### src/rtl/hazard_stall_controller.sv
// Hazard sequencer for the 5-stage RV32I pipeline: load-use bubbles, taken-branch
// flushes and fixed-latency MUL/DIV front-end freeze, plus stall/flush counters.
module hazard_stall_controller #(
  parameter int MULDIV_LATENCY = 4,
  parameter int STALL_CNT_W    = 16
) (
  input  logic                   clk,
  input  logic                   rst,
  input  logic [4:0]             IF_ID_rs1,
  input  logic [4:0]             IF_ID_rs2,
  input  logic                   IF_ID_uses_rs2,
  input  logic [4:0]             ID_EX_rd,
  input  logic                   ID_EX_MemRead,
  input  logic                   ID_EX_is_muldiv,
  input  logic                   EX_branch_taken,
  output logic                   PC_Write,
  output logic                   IF_ID_Write,
  output logic                   IF_ID_Flush,
  output logic                   ID_EX_Flush,
  output logic                   EX_Hold,
  output logic                   muldiv_start,
  output logic                   busy,
  output logic [STALL_CNT_W-1:0] stall_cycles,
  output logic [7:0]             flush_count
);

  typedef enum logic {RUN, MD_BUSY} state_t;

  // md_cnt counts the remaining held cycles after the start cycle; 0 marks the release cycle.
  localparam logic [3:0] MD_INIT = 4'(MULDIV_LATENCY - 2);

  state_t     state, next_state;
  logic [3:0] md_cnt, next_md_cnt;
  logic       flush_inc;
  logic       load_use;

  assign load_use = ID_EX_MemRead && (ID_EX_rd != 5'd0) &&
                    ((ID_EX_rd == IF_ID_rs1) ||
                     (IF_ID_uses_rs2 && (ID_EX_rd == IF_ID_rs2)));

  assign busy = (state == MD_BUSY);

  always_comb begin
    PC_Write     = 1'b1;
    IF_ID_Write  = 1'b1;
    IF_ID_Flush  = 1'b0;
    ID_EX_Flush  = 1'b0;
    EX_Hold      = 1'b0;
    muldiv_start = 1'b0;
    next_state   = state;
    next_md_cnt  = md_cnt;
    flush_inc    = 1'b0;

    if (rst) begin
      PC_Write    = 1'b0;
      IF_ID_Write = 1'b0;
      IF_ID_Flush = 1'b1;
      ID_EX_Flush = 1'b1;
    end else begin
      case (state)
        RUN: begin
          if (EX_branch_taken) begin
            IF_ID_Flush = 1'b1;
            ID_EX_Flush = 1'b1;
            flush_inc   = 1'b1;
          end else if (ID_EX_is_muldiv) begin
            muldiv_start = 1'b1;
            EX_Hold      = 1'b1;
            PC_Write     = 1'b0;
            IF_ID_Write  = 1'b0;
            next_state   = MD_BUSY;
            next_md_cnt  = MD_INIT;
          end else if (load_use) begin
            PC_Write    = 1'b0;
            IF_ID_Write = 1'b0;
            ID_EX_Flush = 1'b1;
          end
        end
        MD_BUSY: begin
          PC_Write    = 1'b0;
          IF_ID_Write = 1'b0;
          if (md_cnt != 4'd0) begin
            EX_Hold     = 1'b1;
            next_md_cnt = md_cnt - 4'd1;
          end else begin
            // Result leaves EX; a bubble backfills it while the front end is still frozen.
            ID_EX_Flush = 1'b1;
            next_state  = RUN;
          end
        end
        default: next_state = RUN;
      endcase
    end
  end

  always_ff @(posedge clk) begin
    if (rst) begin
      state        <= RUN;
      md_cnt       <= 4'd0;
      stall_cycles <= '0;
      flush_count  <= 8'd0;
    end else begin
      state  <= next_state;
      md_cnt <= next_md_cnt;
      if (!PC_Write && (stall_cycles != {STALL_CNT_W{1'b1}}))
        stall_cycles <= stall_cycles + STALL_CNT_W'(1);
      if (flush_inc)
        flush_count <= flush_count + 8'd1;
    end
  end

endmodule

### config.mk
export PLATFORM = ihp-sg13g2
export DESIGN_NAME = hazard_stall_controller
export DESIGN_NICKNAME = d
export VERILOG_FILES = /design/src/rtl/hazard_stall_controller.sv
export SDC_FILE = /design/constraint.sdc
export NUM_CORES = 1
export LEC_CHECK = 0
export BUFFER_PORTS_ARGS = -buffer_cell sg13g2_buf_2
export CAP_MARGIN = 10
export CORE_MARGIN = 24
export CORE_UTILIZATION = 45
export CTS_BUF_LIST = sg13g2_buf_16
export DETAILED_ROUTE_END_ITERATION = 12
export GPL_TIMING_DRIVEN = 0
export PLACE_DENSITY = 0.73
export SYNTH_ARGS = -nofsm -noshare
export SYNTH_HDL_FRONTEND = slang
export SYNTH_SLANG_ARGS = --single-unit
### constraint.sdc
create_clock -name clk -period 1.35 [get_ports clk]
set_clock_uncertainty 0.15 [all_clocks]
set_input_delay 0.2025 -clock clk [delete_from_list [all_inputs] [get_ports clk]]
set_output_delay 0.2025 -clock clk [all_outputs]
set_load 0.02 [all_outputs]
==> impl.org, run 1 <==
** Run status
- Outcome :: complete, but fails checks
- Violations in the final reports :: negative setup slack

** Power
- The share of total power dissipated in sequential elements is 0.429.
- Of the total power, the clock network draws 0.469.
- Cell-internal power :: 2.33 mW
- Total net switching power :: 0.500 mW
- For this design the static power due to leakage is 147 nW.
- Power spread over the standard cell area amounts to 572 mW/mm^2.
- Comb power frac :: 0.102
- Switching Fraction :: 0.176
- VDD sags by at most 2.70 mV.

** Timing
- For the pin with the worst max-slew slack, the measured transition is 228 ps.
- Timing would allow up to 646 MHz.
- RSZ-0062 raised after global routing :: yes
- Pins Over Slew Limit :: 0
- The max-fanout violation count is 0.
- Counting I/O delays and the setup requirement, the final critical path takes 1550 ps.
- Final number of hold-violating endpoints :: 0
- Final worst setup slack :: -198 ps
- Crit share post-route :: 1.15
- Max transition margin :: 0.909
- Final setup violating endpoints :: 19

** Clock tree
- The H-tree was split into 3 levels.
- TritonCTS clock tree :: done
- Count of clock tree sinks :: 29
- Clock buffers created by TritonCTS :: 9
- Worst-Skew Late Latency :: 160 ps
- Clock-pin slew was measured on the worst setup and hold paths at 20 ps.
- Number of buffers between clock root and the deepest sink :: 2
- In this run the clock root is driven by a buf_16.

** Critical path
- For the worst setup path, the data required time is 1000 ps.
- Slack of the worst reg-to-reg path :: -170 ps
- CP Capture Type :: output port
- Counting cells, the worst reg-to-reg path comes to 8.
- Max stage delay cell, worst path :: o21ai_1
- Along the worst path, the maximum fanout reaches 3.
- Element type at the critical path start :: primary input
- STA puts the critical path data arrival time at 1200 ps.
- The worst register-to-register path ends at stall_cycles[1]$_SDFFE_PP0P_.
- The startpoint identified for the worst register-to-register timing path is stall_cycles[6]$_SDFFE_PP0P_.
- By startpoint and endpoint, the worst setup path is classified as primary input to output port.
- The signal on the critical path passes through buf_2 -> xor2_1 -> nor4_2 -> a22oi_1 -> o21ai_1 -> buf_2 -> buf_8 -> inv_8 -> buf_8 -> buf_16.
- The number of buffers and inverters on the critical path is 6.
- Cell class contributing the biggest share of worst-path delay :: buffers and inverters
- On the worst path, the slowest cell contributes a delay of 150 ps.

** Synthesis
- Top cells by instance count after synthesis :: dfrbpq_1, nor2_1, a21oi_1
- Synthesis produced 196 cells.
- In this run, distinct cell masters in the synthesized netlist total 29.
- By area, the combinational part of the netlist is dominated by simple AND/OR/NAND/NOR gates.
- Of the total synthesized cell area, the portion taken by XOR and XNOR cells is 0.0896.
- Area fraction in and, or, nand and nor cells after synthesis :: 0.263
- The cell area that synthesis handed to floorplanning was 0.00308 mm^2.
- Of all cell types, the one taking the most synthesized area is dfrbpq_1.
- Multiplexer share of the synthesized area :: 0.0413
- Compound-gate portion of the synthesized area :: 0.0943
- After synthesis, the cell types taking the most area are dfrbpq_1, nor2_1, xor2_1.
- Among all flip-flop cells after synthesis, the most frequent one is dfrbpq_1.
- For this run, the number of Yosys warnings is 1.
- Averaged over all synthesized cells, the footprint is 15.7 um^2.
- The synthesized design contains 29 register bits.
- The share of synthesized area in the top cell type comes to 0.462.
- Sequential-to-total area share from yosys stat :: 0.462

** Cells and area
- Of the cells placed in the final design, the portion with a size suffix greater than 1 is 0.350.
- From synthesis to final layout, the design area changed by 61.0%.
- After routing the design area is 0.00496 mm^2.
- Fraction of the core area covered by cells at the end of the flow :: 0.756
- Number of antenna repair diodes :: 0
- After the last flow step, the layout net total stands at 345.

** Die
- Boundary Pins :: 52
- The initial utilization of the core area, before any placement, comes to 0.470.
- The region available for standard cell placement spans 0.00655 mm^2.
- The die is 131 um wide.
- Total number of placement rows :: 21
- Area of the die :: 0.0171 mm^2
- Measured along the y axis, the die boundary spans 131 um.
- For this floorplan the total number of well-tap instances is 0.

** Min path
- Startpoint of the most critical hold path :: md_cnt[3]$_SDFFE_PP0P_
- The worst hold path was traced through 2 stages.
- The worst hold path terminates at md_cnt[3]$_SDFFE_PP0P_.
- The path class of the tightest hold or removal check is register to register.

** Flow run
- Across the run, the number of max-cap violations was 0.

** Placement
- HPWL Detailed :: 5200 um
- Buffers placed on the I/O ports in this run total 51.
- Standard cell area after detailed placement :: 0.00382 mm^2
- Routability-driven placement finished with a final weighted congestion of 0.548.

** Routing
- For this block, the initial DRC count from the detailed router was 148.
- The final route contains 1690 vias.
- After detailed routing, the average wire length per cell comes to 23.5 um.
- Residual DRC :: 0
- DRT antenna net count :: 0
- For this run, the detailed router's first-pass iteration total came to 4.
- Dividing the detail-routed via count by the number of cells gives 5.14.
- Overall routed net length :: 7730 um

** Global routing
- Via count of the first global-routing pass :: 1721
- The first global-routing pass estimated 11200 um of wire.
- Entering global routing, the biggest net connects 9 pins.
- Global routing finished with a remaining overflow of 0.
- For this run, the total global-route usage over all layers was measured as 0.0583.
- Initial antenna violation count :: 0
==> area by class of cell <==
| type | count | area, um^2 |
|---|---|---|
| tie | 29 | 210 |
| multi-input combinational | 145 | 1590 |
| timing repair buffer | 90 | 1090 |
| fill | 267 | 1600 |
| sequential | 29 | 1450 |
| inverter | 13 | 83.5 |
| clock buffer | 9 | 408 |
| buffer | 7 | 88.9 |
| clock inverter | 7 | 38.1 |
==> cell usage in the layout (no fill, tap or decap), types with 2 or more instances in the layout <==
cell type  Yosys  final
buf_2          1     51
buf_1          6     29
tiehi          1     29
nor2_1        29     20
inv_1         13     19
dfrbpq_2       0     15
dfrbpq_1      29     14
buf_16         0     14
xor2_1        13     13
nand3_1       13     13
a21oi_1       14     12
buf_8          1     11
nor2_2         0      9
nor2b_1        9      8
nand4_1        8      8
o21ai_1        7      7
a21o_1         7      7
mux2_1         7      7
xnor2_1        6      6
nor3_1         8      5
and2_1         7      5
nor3_2         0      3
nand2_1        5      3
nor4_2         1      2
or2_1          2      2
nand2_2        0      2
and2_2         0      2
a21oi_2        0      2
==> layer usage <==
metal / wire [um] / GRT usage / share of wire
Metal2: 4480 / 0.160 / 0.58
Metal5: 0 / 0 / 0
Metal3: 3120 / 0.0829 / 0.40
Metal4: 137 / 0 / 0.018
==> tightest hold or removal path: cells and delay by family, from the launching register on <==
kind	cells	cell delay [ps]
buffers and inverters	1	40
and+or+nand+nor	1	40
DFF	1	190
==> registers in the layout, indices dropped and copies added (netlist names) <==
register      cells
md_cnt            4
flush_count       8
stall_cycles     16
busy              1
==> how the worst max path moves through the flow <==
stage	from	to	slack, ps	depth (start not counted)
CTS	IF_ID_rs2[4]	PC_Write	-150	10
global placement	ID_EX_rd[1]	stall_cycles[4]$_SDFFE_PP0P_	-240	8
floorplan	stall_cycles[14]$_SDFFE_PP0P_	stall_cycles[4]$_SDFFE_PP0P_	-10	7
global route	ID_EX_rd[1]	PC_Write	-260	10
detailed placement	ID_EX_rd[1]	stall_cycles[4]$_SDFFE_PP0P_	-400	9
finish	ID_EX_rd[1]	PC_Write	-200	10
==> power by group through the flow <==
stage	Clock, mW	Sequential (mW)	Combinational, mW
after floorplan	0	1.23	0.109
after global placement	0	1.22	0.185
after detailed placement	0	1.22	0.195
after CTS	1.34	1.21	0.260
after global routing	1.38	1.22	0.311
final	1.33	1.22	0.288
==> stage by stage <==
stage / hold slack (ps) / total power, mW / TNS, ps / setup slack, ps / std cells
after CTS: 148 / 2.81 / -1690 / -153 / 323
after floorplan: 115 / 1.34 / -13.3 / -9.64 / 224
final: 159 / 2.83 / -2270 / -198 / 329
after detailed placement: 143 / 1.42 / -6920 / -404 / 282
after global routing: 176 / 2.91 / -3480 / -257 / 329
after global placement: 132 / 1.41 / -3010 / -241 / 275
==> what timing repair did <==
item                       4_1_cts  5_1_grt
setup buffers                   32       11
gates resized for setup         49       20
pin swaps                       25       19
setup endpoints to repair       26       22
hold buffers                     0        0
==> cell families after synthesis <==
| logic type | Yosys count |
|---|---|
| xor gates and xnor gates | 19 |
| buffers and inverters | 21 |
| AOI/OAI and AO/OA | 29 |
| DFF | 29 |
| other | 1 |
| and+or+nand+nor | 90 |
| muxes | 7 |
No activity file was read; power rests on OpenSTA's default activity.
==> run 2: changes to the inputs <==
--- a/config.mk
+++ b/config.mk
@@ -10,9 +10,12 @@
 export CORE_MARGIN = 24
 export CORE_UTILIZATION = 45
 export CTS_BUF_LIST = sg13g2_buf_16
+export CTS_CLUSTER_SIZE = 4
 export DETAILED_ROUTE_END_ITERATION = 12
 export GPL_TIMING_DRIVEN = 0
+export MAX_ROUTING_LAYER = Metal4
 export PLACE_DENSITY = 0.73
+export RECOVER_POWER = 50
 export SYNTH_ARGS = -nofsm -noshare
 export SYNTH_HDL_FRONTEND = slang
 export SYNTH_SLANG_ARGS = --single-unit
==> impl.org, run 2 (synthesis gave the netlist of run 1 again) <==
** Run status
- Outcome: complete, but fails checks (unchanged).
- Violations in the final reports: negative setup slack (unchanged).

** Die
- The initial core utilization is 0.470 (unchanged).
- Floorplan core area :: 0.00655 mm^2 (unchanged)
- The vertical die dimension came to 131 um (unchanged).
- Area of the die :: 0.0171 mm^2 (unchanged)
- The number of rows created at floorplan is 21 (unchanged).
- The I/O pin count was 52 (unchanged).
- Well Taps :: 0 (unchanged)
- The die extent in x came to 131 um (unchanged).

** Power
- The switching part of the total came to 0.176 (about the same).
- The total net switching power is 0.498 mW (was 0.500 mW).
- Worst-case vdd ir drop :: 2.65 mV (was 2.70 mV)
- Pwr Density :: 575 mW/mm^2 (was 572 mW/mm^2)
- The relative contribution of sequential cells to total power came to 0.430 (was 0.429).
- Clk pwr share :: 0.470 (was 0.469)
- Post-layout total power :: 2.83 mW (about the same)
- Comb power frac :: 0.100 (was 0.102)
- Cell-internal power :: 2.33 mW (about the same)
- Leakage power :: 146 nW (was 147 nW)

** Timing
- Final setup violating endpoints :: 19 (unchanged)
- The maximum frequency from static timing analysis came to 649 MHz (was 646 MHz).
- Time the worst path needs with I/O delays and setup :: 1540 ps (was 1550 ps)
- The max-slew headroom at the worst pin was 0.903 (was 0.909).
- Worst Hold Margin :: 163 ps (was 159 ps)
- Pins Over Slew Limit :: 0 (unchanged)
- Final worst setup slack :: -192 ps (was -198 ps)
- Final number of hold-violating endpoints :: 0 (unchanged)
- The post-route clock period utilization is 1.14 (was 1.15).
- The slew of the pin with the lowest slew margin came to 242 ps (was 228 ps).
- The sum of negative setup slack came to -2210 ps (was -2270 ps).
- The max-fanout violation count is 0 (unchanged).
- RSZ-0062 raised after global routing: yes (unchanged).

** Critical path
- Slack of the worst reg-to-reg path :: -180 ps (was -170 ps)
- Worst-case reg-to-reg path depth :: 8 (unchanged)
- CP Capture Type :: output port (unchanged)
- Cells along the critical path: buf_2 -> xor2_1 -> nor4_2 -> a22oi_1 -> o21ai_1 -> buf_2 -> buf_8 -> inv_8 -> buf_8 -> buf_16 (unchanged).
- Element type at the critical path start :: primary input (unchanged)
- The arrival time at the worst endpoint came to 1190 ps (was 1200 ps).
- The peak per-stage delay on the critical path came to 150 ps (about the same).
- Worst Setup Path Type :: primary input to output port (unchanged)
- WP data required :: 1000 ps (about the same)
- The cell type of the slowest stage on the worst timing path was o21ai_1 (unchanged).
- The terminus of the critical flop-to-flop path is stall_cycles[1]$_SDFFE_PP0P_ (unchanged).
- The critical-path maximum fanout is 3 (unchanged).
- Worst reg2reg path startpoint :: stall_cycles[6]$_SDFFE_PP0P_ (unchanged)

** Min path
- The worst hold path class is register to register (unchanged).
- The hold path startpoint is md_cnt[3]$_SDFFE_PP0P_ (unchanged).
- The endpoint of the worst hold-timing path was md_cnt[3]$_SDFFE_PP0P_ (unchanged).
- The number of cells traversed by the worst hold path came to 2 (unchanged).

** Placement
- The number of port buffers was 51 (unchanged).
- HPWL Detailed :: 5200 um (unchanged)
- The number of cells in the design after placement is 282 (unchanged).
- The placer's final routability congestion estimate is 0.683 (was 0.548).
- Pre-CTS worst setup slack :: -404 ps (unchanged)

** Routing
- DRT antenna net count :: 0 (unchanged)
- Initial DRC count :: 97 (was 148)
- Residual DRC :: 0 (unchanged)
- Overall routed net length :: 7720 um (was 7730 um)
- The detailed-route vias per instance is 5.15 (was 5.14).
- The number of search-and-repair iterations in the first detailed-routing pass came to 4 (unchanged).
- Total number of vias :: 1695 (was 1690)
- Metal2 routed wirelength after detailed routing :: 4340 um (was 4480 um)
- Wire length on Metal4 :: 278 um (was 137 um)
- Routed length per instance :: 23.4 um (was 23.5 um)
- Amount of wire on Metal3 after detailed routing :: 3090 um (was 3120 um)

** Cells and area
- Post-synthesis to final-layout area growth :: 59.8% (was 61.0%)
- The register with the highest flop count was stall_cycles (unchanged).
- The number of diodes was 0 (unchanged).
- Number of flip-flops in the largest register :: 16 (unchanged)
- Most common library cell in the layout ignoring fill and taps :: buf_1 (was buf_2)
- Largest registers: stall_cycles (16), flush_count (8), md_cnt (4) (unchanged).
- Final nets :: 345 (unchanged)
- The number of fill cells is 280 (was 267).
- Non-filler cells in the finished layout :: 329 (unchanged)
- Most frequent cells in the layout: buf_1, buf_2, tiehi (was buf_2, buf_1, tiehi).
- The fraction of final layout cells sized beyond drive strength 1 was 0.289 (was 0.350).

** Clock tree
- Number of buffers between clock root and the deepest sink :: 2 (unchanged)
- TritonCTS clock tree :: done (unchanged)
- The H-tree depth came to 3 (unchanged).
- Count of clock tree sinks :: 29 (unchanged)
- Clock buffers created by TritonCTS :: 9 (unchanged)
- The cell at the root of the clock tree was buf_16 (unchanged).
- Clock slew seen by the registers of the worst setup and hold paths :: 20 ps (about the same)
- The number of buffers added to fix hold violations after cts is 0 (unchanged).
- The clock insertion delay at the later pin of the skew report came to 160 ps (about the same).

** Flow run
- Reported max-cap violation count :: 0 (unchanged)

** Global routing
- The total track usage is 0.0811 (was 0.0583).
- Via count of the first global-routing pass :: 1718 (was 1721)
- The initial antenna violation count was 0 (unchanged).
- Maximum number of pins on one net before global-route repair :: 9 (unchanged)
- The global-route wire length before repair is 11300 um (was 11200 um).
- GR Overflow Total :: 0 (unchanged)
==> run 2: area by class of cell <==
cell class | instances | area, um^2 | share of cell area
flip-flops and latches | 29 | 1450 | 0.294
clock inverters | 7 | 38.1 | 0.00775
tie cells | 29 | 210 | 0.0428
repair buffers | 90 | 1050 | 0.214
multi-input cells | 145 | 1590 | 0.323
inverters | 13 | 83.5 | 0.0170
plain buffers | 7 | 88.9 | 0.0181
clock buffers | 9 | 408 | 0.0830
==> run 2: worst max-delay path by stage <==
| stage | from | endpoint | slack (ps) |
|---|---|---|---|
| 2_1_floorplan | stall_cycles[14]$_SDFFE_PP0P_ | stall_cycles[4]$_SDFFE_PP0P_ | -10 |
| 3_3_place_gp | ID_EX_rd[1] | stall_cycles[4]$_SDFFE_PP0P_ | -240 |
| 3_5_place_dp | ID_EX_rd[1] | stall_cycles[4]$_SDFFE_PP0P_ | -400 |
| 4_1_cts | IF_ID_rs2[4] | PC_Write | -150 |
| 5_1_grt | ID_EX_rd[1] | PC_Write | -260 |
| 6_report | ID_EX_rd[1] | PC_Write | -190 |
==> run 2: power groups by stage <==
stage	logic [mW]	registers, mW	clock network, mW
floorplan	0.109	1.23	0
global placement	0.185	1.22	0
detailed placement	0.195	1.22	0
CTS	0.260	1.21	1.34
global route	0.307	1.22	1.38
finish	0.283	1.22	1.33
==> run 2: repair_timing <==
item,4_1_cts,5_1_grt
pin swaps,25,19
resized for setup,49,20
setup buffers,32,11
endpoints found under the setup margin,26,22
==> run 2: metal layers <==
layer   GRT usage  share of wire  vias up
Metal1          -              -      922
Metal2      0.160           0.56      729
Metal3     0.0829           0.40       44
Metal4          0          0.036        0
Metal5          -              0        -
==> run 2: per-stage QoR <==
| step | instance area (um^2) | utilization |
|---|---|---|
| floorplan | 3310 | - |
| global placement | 3770 | 0.575 |
| detailed placement | 3820 | 0.583 |
| CTS | 4750 | 0.725 |
| global route | 4920 | 0.750 |
| finish | 4920 | 0.750 |
==> run 2: critical path: cells and delay by family <==
kind,cells,cell delay (ps)
AOI/OAI and AO/OA,2,290
xor gates and xnor gates,1,130
buffers and inverters,6,460
and+or+nand+nor,1,110
==> run 3: changes to the inputs <==
--- a/config.mk
+++ b/config.mk
@@ -7,6 +7,7 @@
 export LEC_CHECK = 0
 export BUFFER_PORTS_ARGS = -buffer_cell sg13g2_buf_2
 export CAP_MARGIN = 10
+export CORE_ASPECT_RATIO = 0.6
 export CORE_MARGIN = 24
 export CORE_UTILIZATION = 45
 export CTS_BUF_LIST = sg13g2_buf_16
@@ -14,7 +15,7 @@
 export DETAILED_ROUTE_END_ITERATION = 12
 export GPL_TIMING_DRIVEN = 0
 export MAX_ROUTING_LAYER = Metal4
-export PLACE_DENSITY = 0.73
+export PLACE_DENSITY = 0.7
 export RECOVER_POWER = 50
 export SYNTH_ARGS = -nofsm -noshare
 export SYNTH_HDL_FRONTEND = slang
==> constraint.sdc (replaced) <==
create_clock -name clk -period 1.8 [get_ports clk]
set_clock_uncertainty 0.15 [all_clocks]
set_input_delay 0.27 -clock clk [delete_from_list [all_inputs] [get_ports clk]]
set_output_delay 0.27 -clock clk [all_outputs]
set_load 0.02 [all_outputs]
==> impl.org, run 3 (synthesis gave the netlist of run 1 again) <==
** Routing
- The residual DRC count came to 0 (unchanged).
- The via count of the routed design came to 1554 (was 1695).
- The number of search-and-repair iterations in the first detailed-routing pass is 4 (unchanged).
- Initial DRC count :: 50 (was 97)
- Metal2 routed wirelength after detailed routing :: 3310 um (was 4340 um)
- Uppermost metal layer occupied by signal nets :: Metal4 (unchanged)
- The antenna violation net count after detailed routing was 0 (unchanged).
- The post-detailed-routing wire length is 6480 um (was 7720 um).
- The Metal3 wire length came to 3140 um (was 3090 um).
- The wire length on Metal4 came to 25 um (was 278 um).
- The detail-routed net length per standard cell is 21.3 um (was 23.4 um).
- Vias/cell :: 5.11 (was 5.15)

** Clock tree
- The number of buffers added to fix hold violations after cts is 0 (unchanged).
- The count of clock tree sinks was 29 (unchanged).
- The worst-case clock buffer depth is 2 (unchanged).
- Worst-Skew Late Latency :: 160 ps (about the same)
- # H-tree levels :: 3 (unchanged)
- TritonCTS clock tree :: done (unchanged)
- Clock slew seen by the registers of the worst setup and hold paths :: 20 ps (about the same)
- The number of CTS-inserted buffers came to 9 (unchanged).
- CTS root buffer :: buf_16 (unchanged)

** Timing
- Final number of hold-violating endpoints :: 0 (unchanged)
- The worst path needs 1720 ps of the cycle, external delays included.
- The max-fanout violation count is 0 (unchanged).
- The worst hold slack after final layout is 139 ps (was 163 ps).
- The sum of negative setup slack came to 0 ps (was -2210 ps).
- The total count of max-transition violations in the final report was 0 (unchanged).
- The slew of the pin with the lowest slew margin is 250 ps (was 242 ps).
- Dividing the final minimum period by the clock period gives 0.953.
- The setup slack of the critical path after layout came to 83.7 ps (was -192 ps).
- The final-report setup violation count came to 0 (was 19).
- The max-slew headroom at the worst pin was 0.900 (was 0.903).
- Based on the critical path, the design can be clocked at up to 583 MHz.

** Placement
- HPWL Detailed :: 5210 um (was 5200 um)
- Count of buffers inserted at the top-level ports :: 51 (unchanged)
- The placer's final routability congestion estimate was 0.694 (was 0.683).
- The post-place instance area is 0.00379 mm^2 (was 0.00382 mm^2).
- The number of cells in the design after placement is 282 (unchanged).
- Pre-CTS worst setup slack :: -59.9 ps (was -404 ps)

** Die
- Total number of placement rows :: 16 (was 21)
- Boundary Pins :: 52 (unchanged)
- The die extent in x is 155 um (was 131 um).
- Vertical extent of the die :: 112 um (was 131 um)
- The total core area is 0.00644 mm^2 (was 0.00655 mm^2).
- The initial core utilization came to 0.477 (was 0.470).
- Well Taps :: 0 (unchanged)
- The area enclosed by the die boundary was 0.0173 mm^2 (was 0.0171 mm^2).

** Min path
- The number of cells traversed by the worst hold path is 2 (unchanged).
- Classification of the worst-slack hold path :: register to register (unchanged)

** Critical path
- The type of origin of the critical path is a primary input (unchanged).
- Crit path buffers/inverters :: 6 (unchanged)
- CP Max Fanout :: 8 (was 3)
- Max incr delay on CP :: 170 ps (was 150 ps)
- The path type of the worst setup path is primary input to output port (unchanged).
- Cell class contributing the biggest share of worst-path delay :: buffers and inverters (unchanged)
- Cells along the critical path :: buf_2 -> xor2_1 -> nor4_2 -> a22oi_1 -> o21ai_1 -> buf_2 -> buf_8 -> inv_1 -> buf_2 -> buf_8 (was buf_2 -> xor2_1 -> nor4_2 -> a22oi_1 -> o21ai_1 -> buf_2 -> buf_8 -> inv_8 -> buf_8 -> buf_16)
- Worst-case reg-to-reg path depth :: 8 (unchanged)
- The nature of the critical path endpoint was an output port (unchanged).
- Cell type with the highest occurrence count on the critical path :: buf_2
- The instance count on the critical path was 10 (unchanged).
- Slack of the worst reg-to-reg path :: 110 ps (was -180 ps)
- The arrival time at the worst endpoint is 1300 ps (was 1190 ps).
- The cell type of the slowest stage on the worst timing path was o21ai_1 (unchanged).
- WP data required :: 1380 ps (was 1000 ps)

** Cells and area
- The total number of nets in the final design is 324 (was 345).
- Post-synthesis to final-layout area growth :: 39.5% (was 59.8%)
- Number of flip-flops in the largest register :: 16 (unchanged)
- The total area of sequential cells is 0.00142 mm^2 (was 0.00145 mm^2).
- Multi-input gate area :: 0.00152 mm^2 (was 0.00159 mm^2)
- Largest registers :: stall_cycles (16), flush_count (8), md_cnt (4) (unchanged)
- Most frequent cells in the layout :: buf_1, dfrbpq_1, tiehi (was buf_1, buf_2, tiehi)
- Fraction of layout instances using a drive strength above 1 :: 0.138 (was 0.289)
- The final standard cell area without fillers was 0.00429 mm^2 (was 0.00492 mm^2).
- Largest reg by FF count :: stall_cycles (unchanged)
- The leading cell type in the layout, fill and taps excluded is buf_1 (unchanged).
- The non-filler instance count after layout was 304 (was 329).
- Number of antenna repair diodes :: 0 (unchanged)
- Filler Cells Inserted :: 348 (was 280)
- The post-layout utilization of the core is 0.666 (was 0.750).

** Global routing
- GR Overflow Total :: 0 (unchanged)
- Initial antenna violation count :: 0 (unchanged)
- The maximum number of pins on one net before global-route repair was 9 (unchanged).
- Global-route wire length before repair :: 10500 um (was 11300 um)
- GR Util All Layers :: 0.0762 (was 0.0811)
- Via count of the first global-routing pass :: 1745 (was 1718)

** Power
- The power per unit of standard cell area came to 474 mW/mm^2 (was 575 mW/mm^2).
- The static leakage came to 157 nW (was 146 nW).
- Worst-case vdd ir drop :: 5.45 mV (was 2.65 mV)
- Post-layout total power :: 2.03 mW (was 2.83 mW)

** Run status
- Outcome: complete, no violations (was complete, but fails checks).

** Flow run
- Reported max-cap violation count :: 0 (unchanged)
## run 3: cell types whose count changed in the layout (fill, tap and decap cells not counted), sizes merged
cell,before,now
buf,106,85
inv,20,16
## run 3: layer usage
layer   track usage  vias up
Metal1            -      877
Metal2        0.125      667
Metal3       0.0970       10
Metal4            0        0
Metal5            -        -
## run 3: timing repair
action / CTS / global route
setup buffers: 10 / 5
pin swaps: 3 / 7
hold endpoints to repair: 0 / 0
gates resized for setup: 1 / 8
endpoints found under the setup margin: 2 / 8
## run 3: area by class of cell
| cell class | count | share of cell area |
|---|---|---|
| Multi-Input combinational cell | 145 | 0.353 |
| Sequential cell | 29 | 0.331 |
| Timing Repair Buffer | 69 | 0.135 |
| Clock buffer | 9 | 0.0951 |
| Tie cell | 29 | 0.0490 |
| Inverter | 13 | 0.0165 |
| Buffer | 7 | 0.0161 |
| Clock inverter | 3 | 0.00380 |
## run 3: worst paths after layout
| path | start | endpoint |
|---|---|---|
| worst max-delay path | ID_EX_rd[0] | PC_Write |
| worst min-delay path | md_cnt[3]$_SDFFE_PP0P_ | md_cnt[3]$_SDFFE_PP0P_ |
| worst max register to register | stall_cycles[4]$_SDFFE_PP0P_ | stall_cycles[4]$_SDFFE_PP0P_ |
| worst min register to register | md_cnt[3]$_SDFFE_PP0P_ | md_cnt[3]$_SDFFE_PP0P_ |
## run 3: power breakdown
| group | switching (mW) | internal (mW) |
|---|---|---|
| Combinational | 0.0882 | 0.0689 |
| Sequential | 0.0116 | 0.896 |
| Clock | 0.242 | 0.729 |
## run 3: worst reg2reg max path, stage by stage, from the launching register on
cell,delay (ps)
dfrbpq_1,210
nand4_1,250
nor4_2,240
or3_1,140
o21ai_1,110
buf_8,100
buf_1,130
nand3_1,80
mux2_1,160
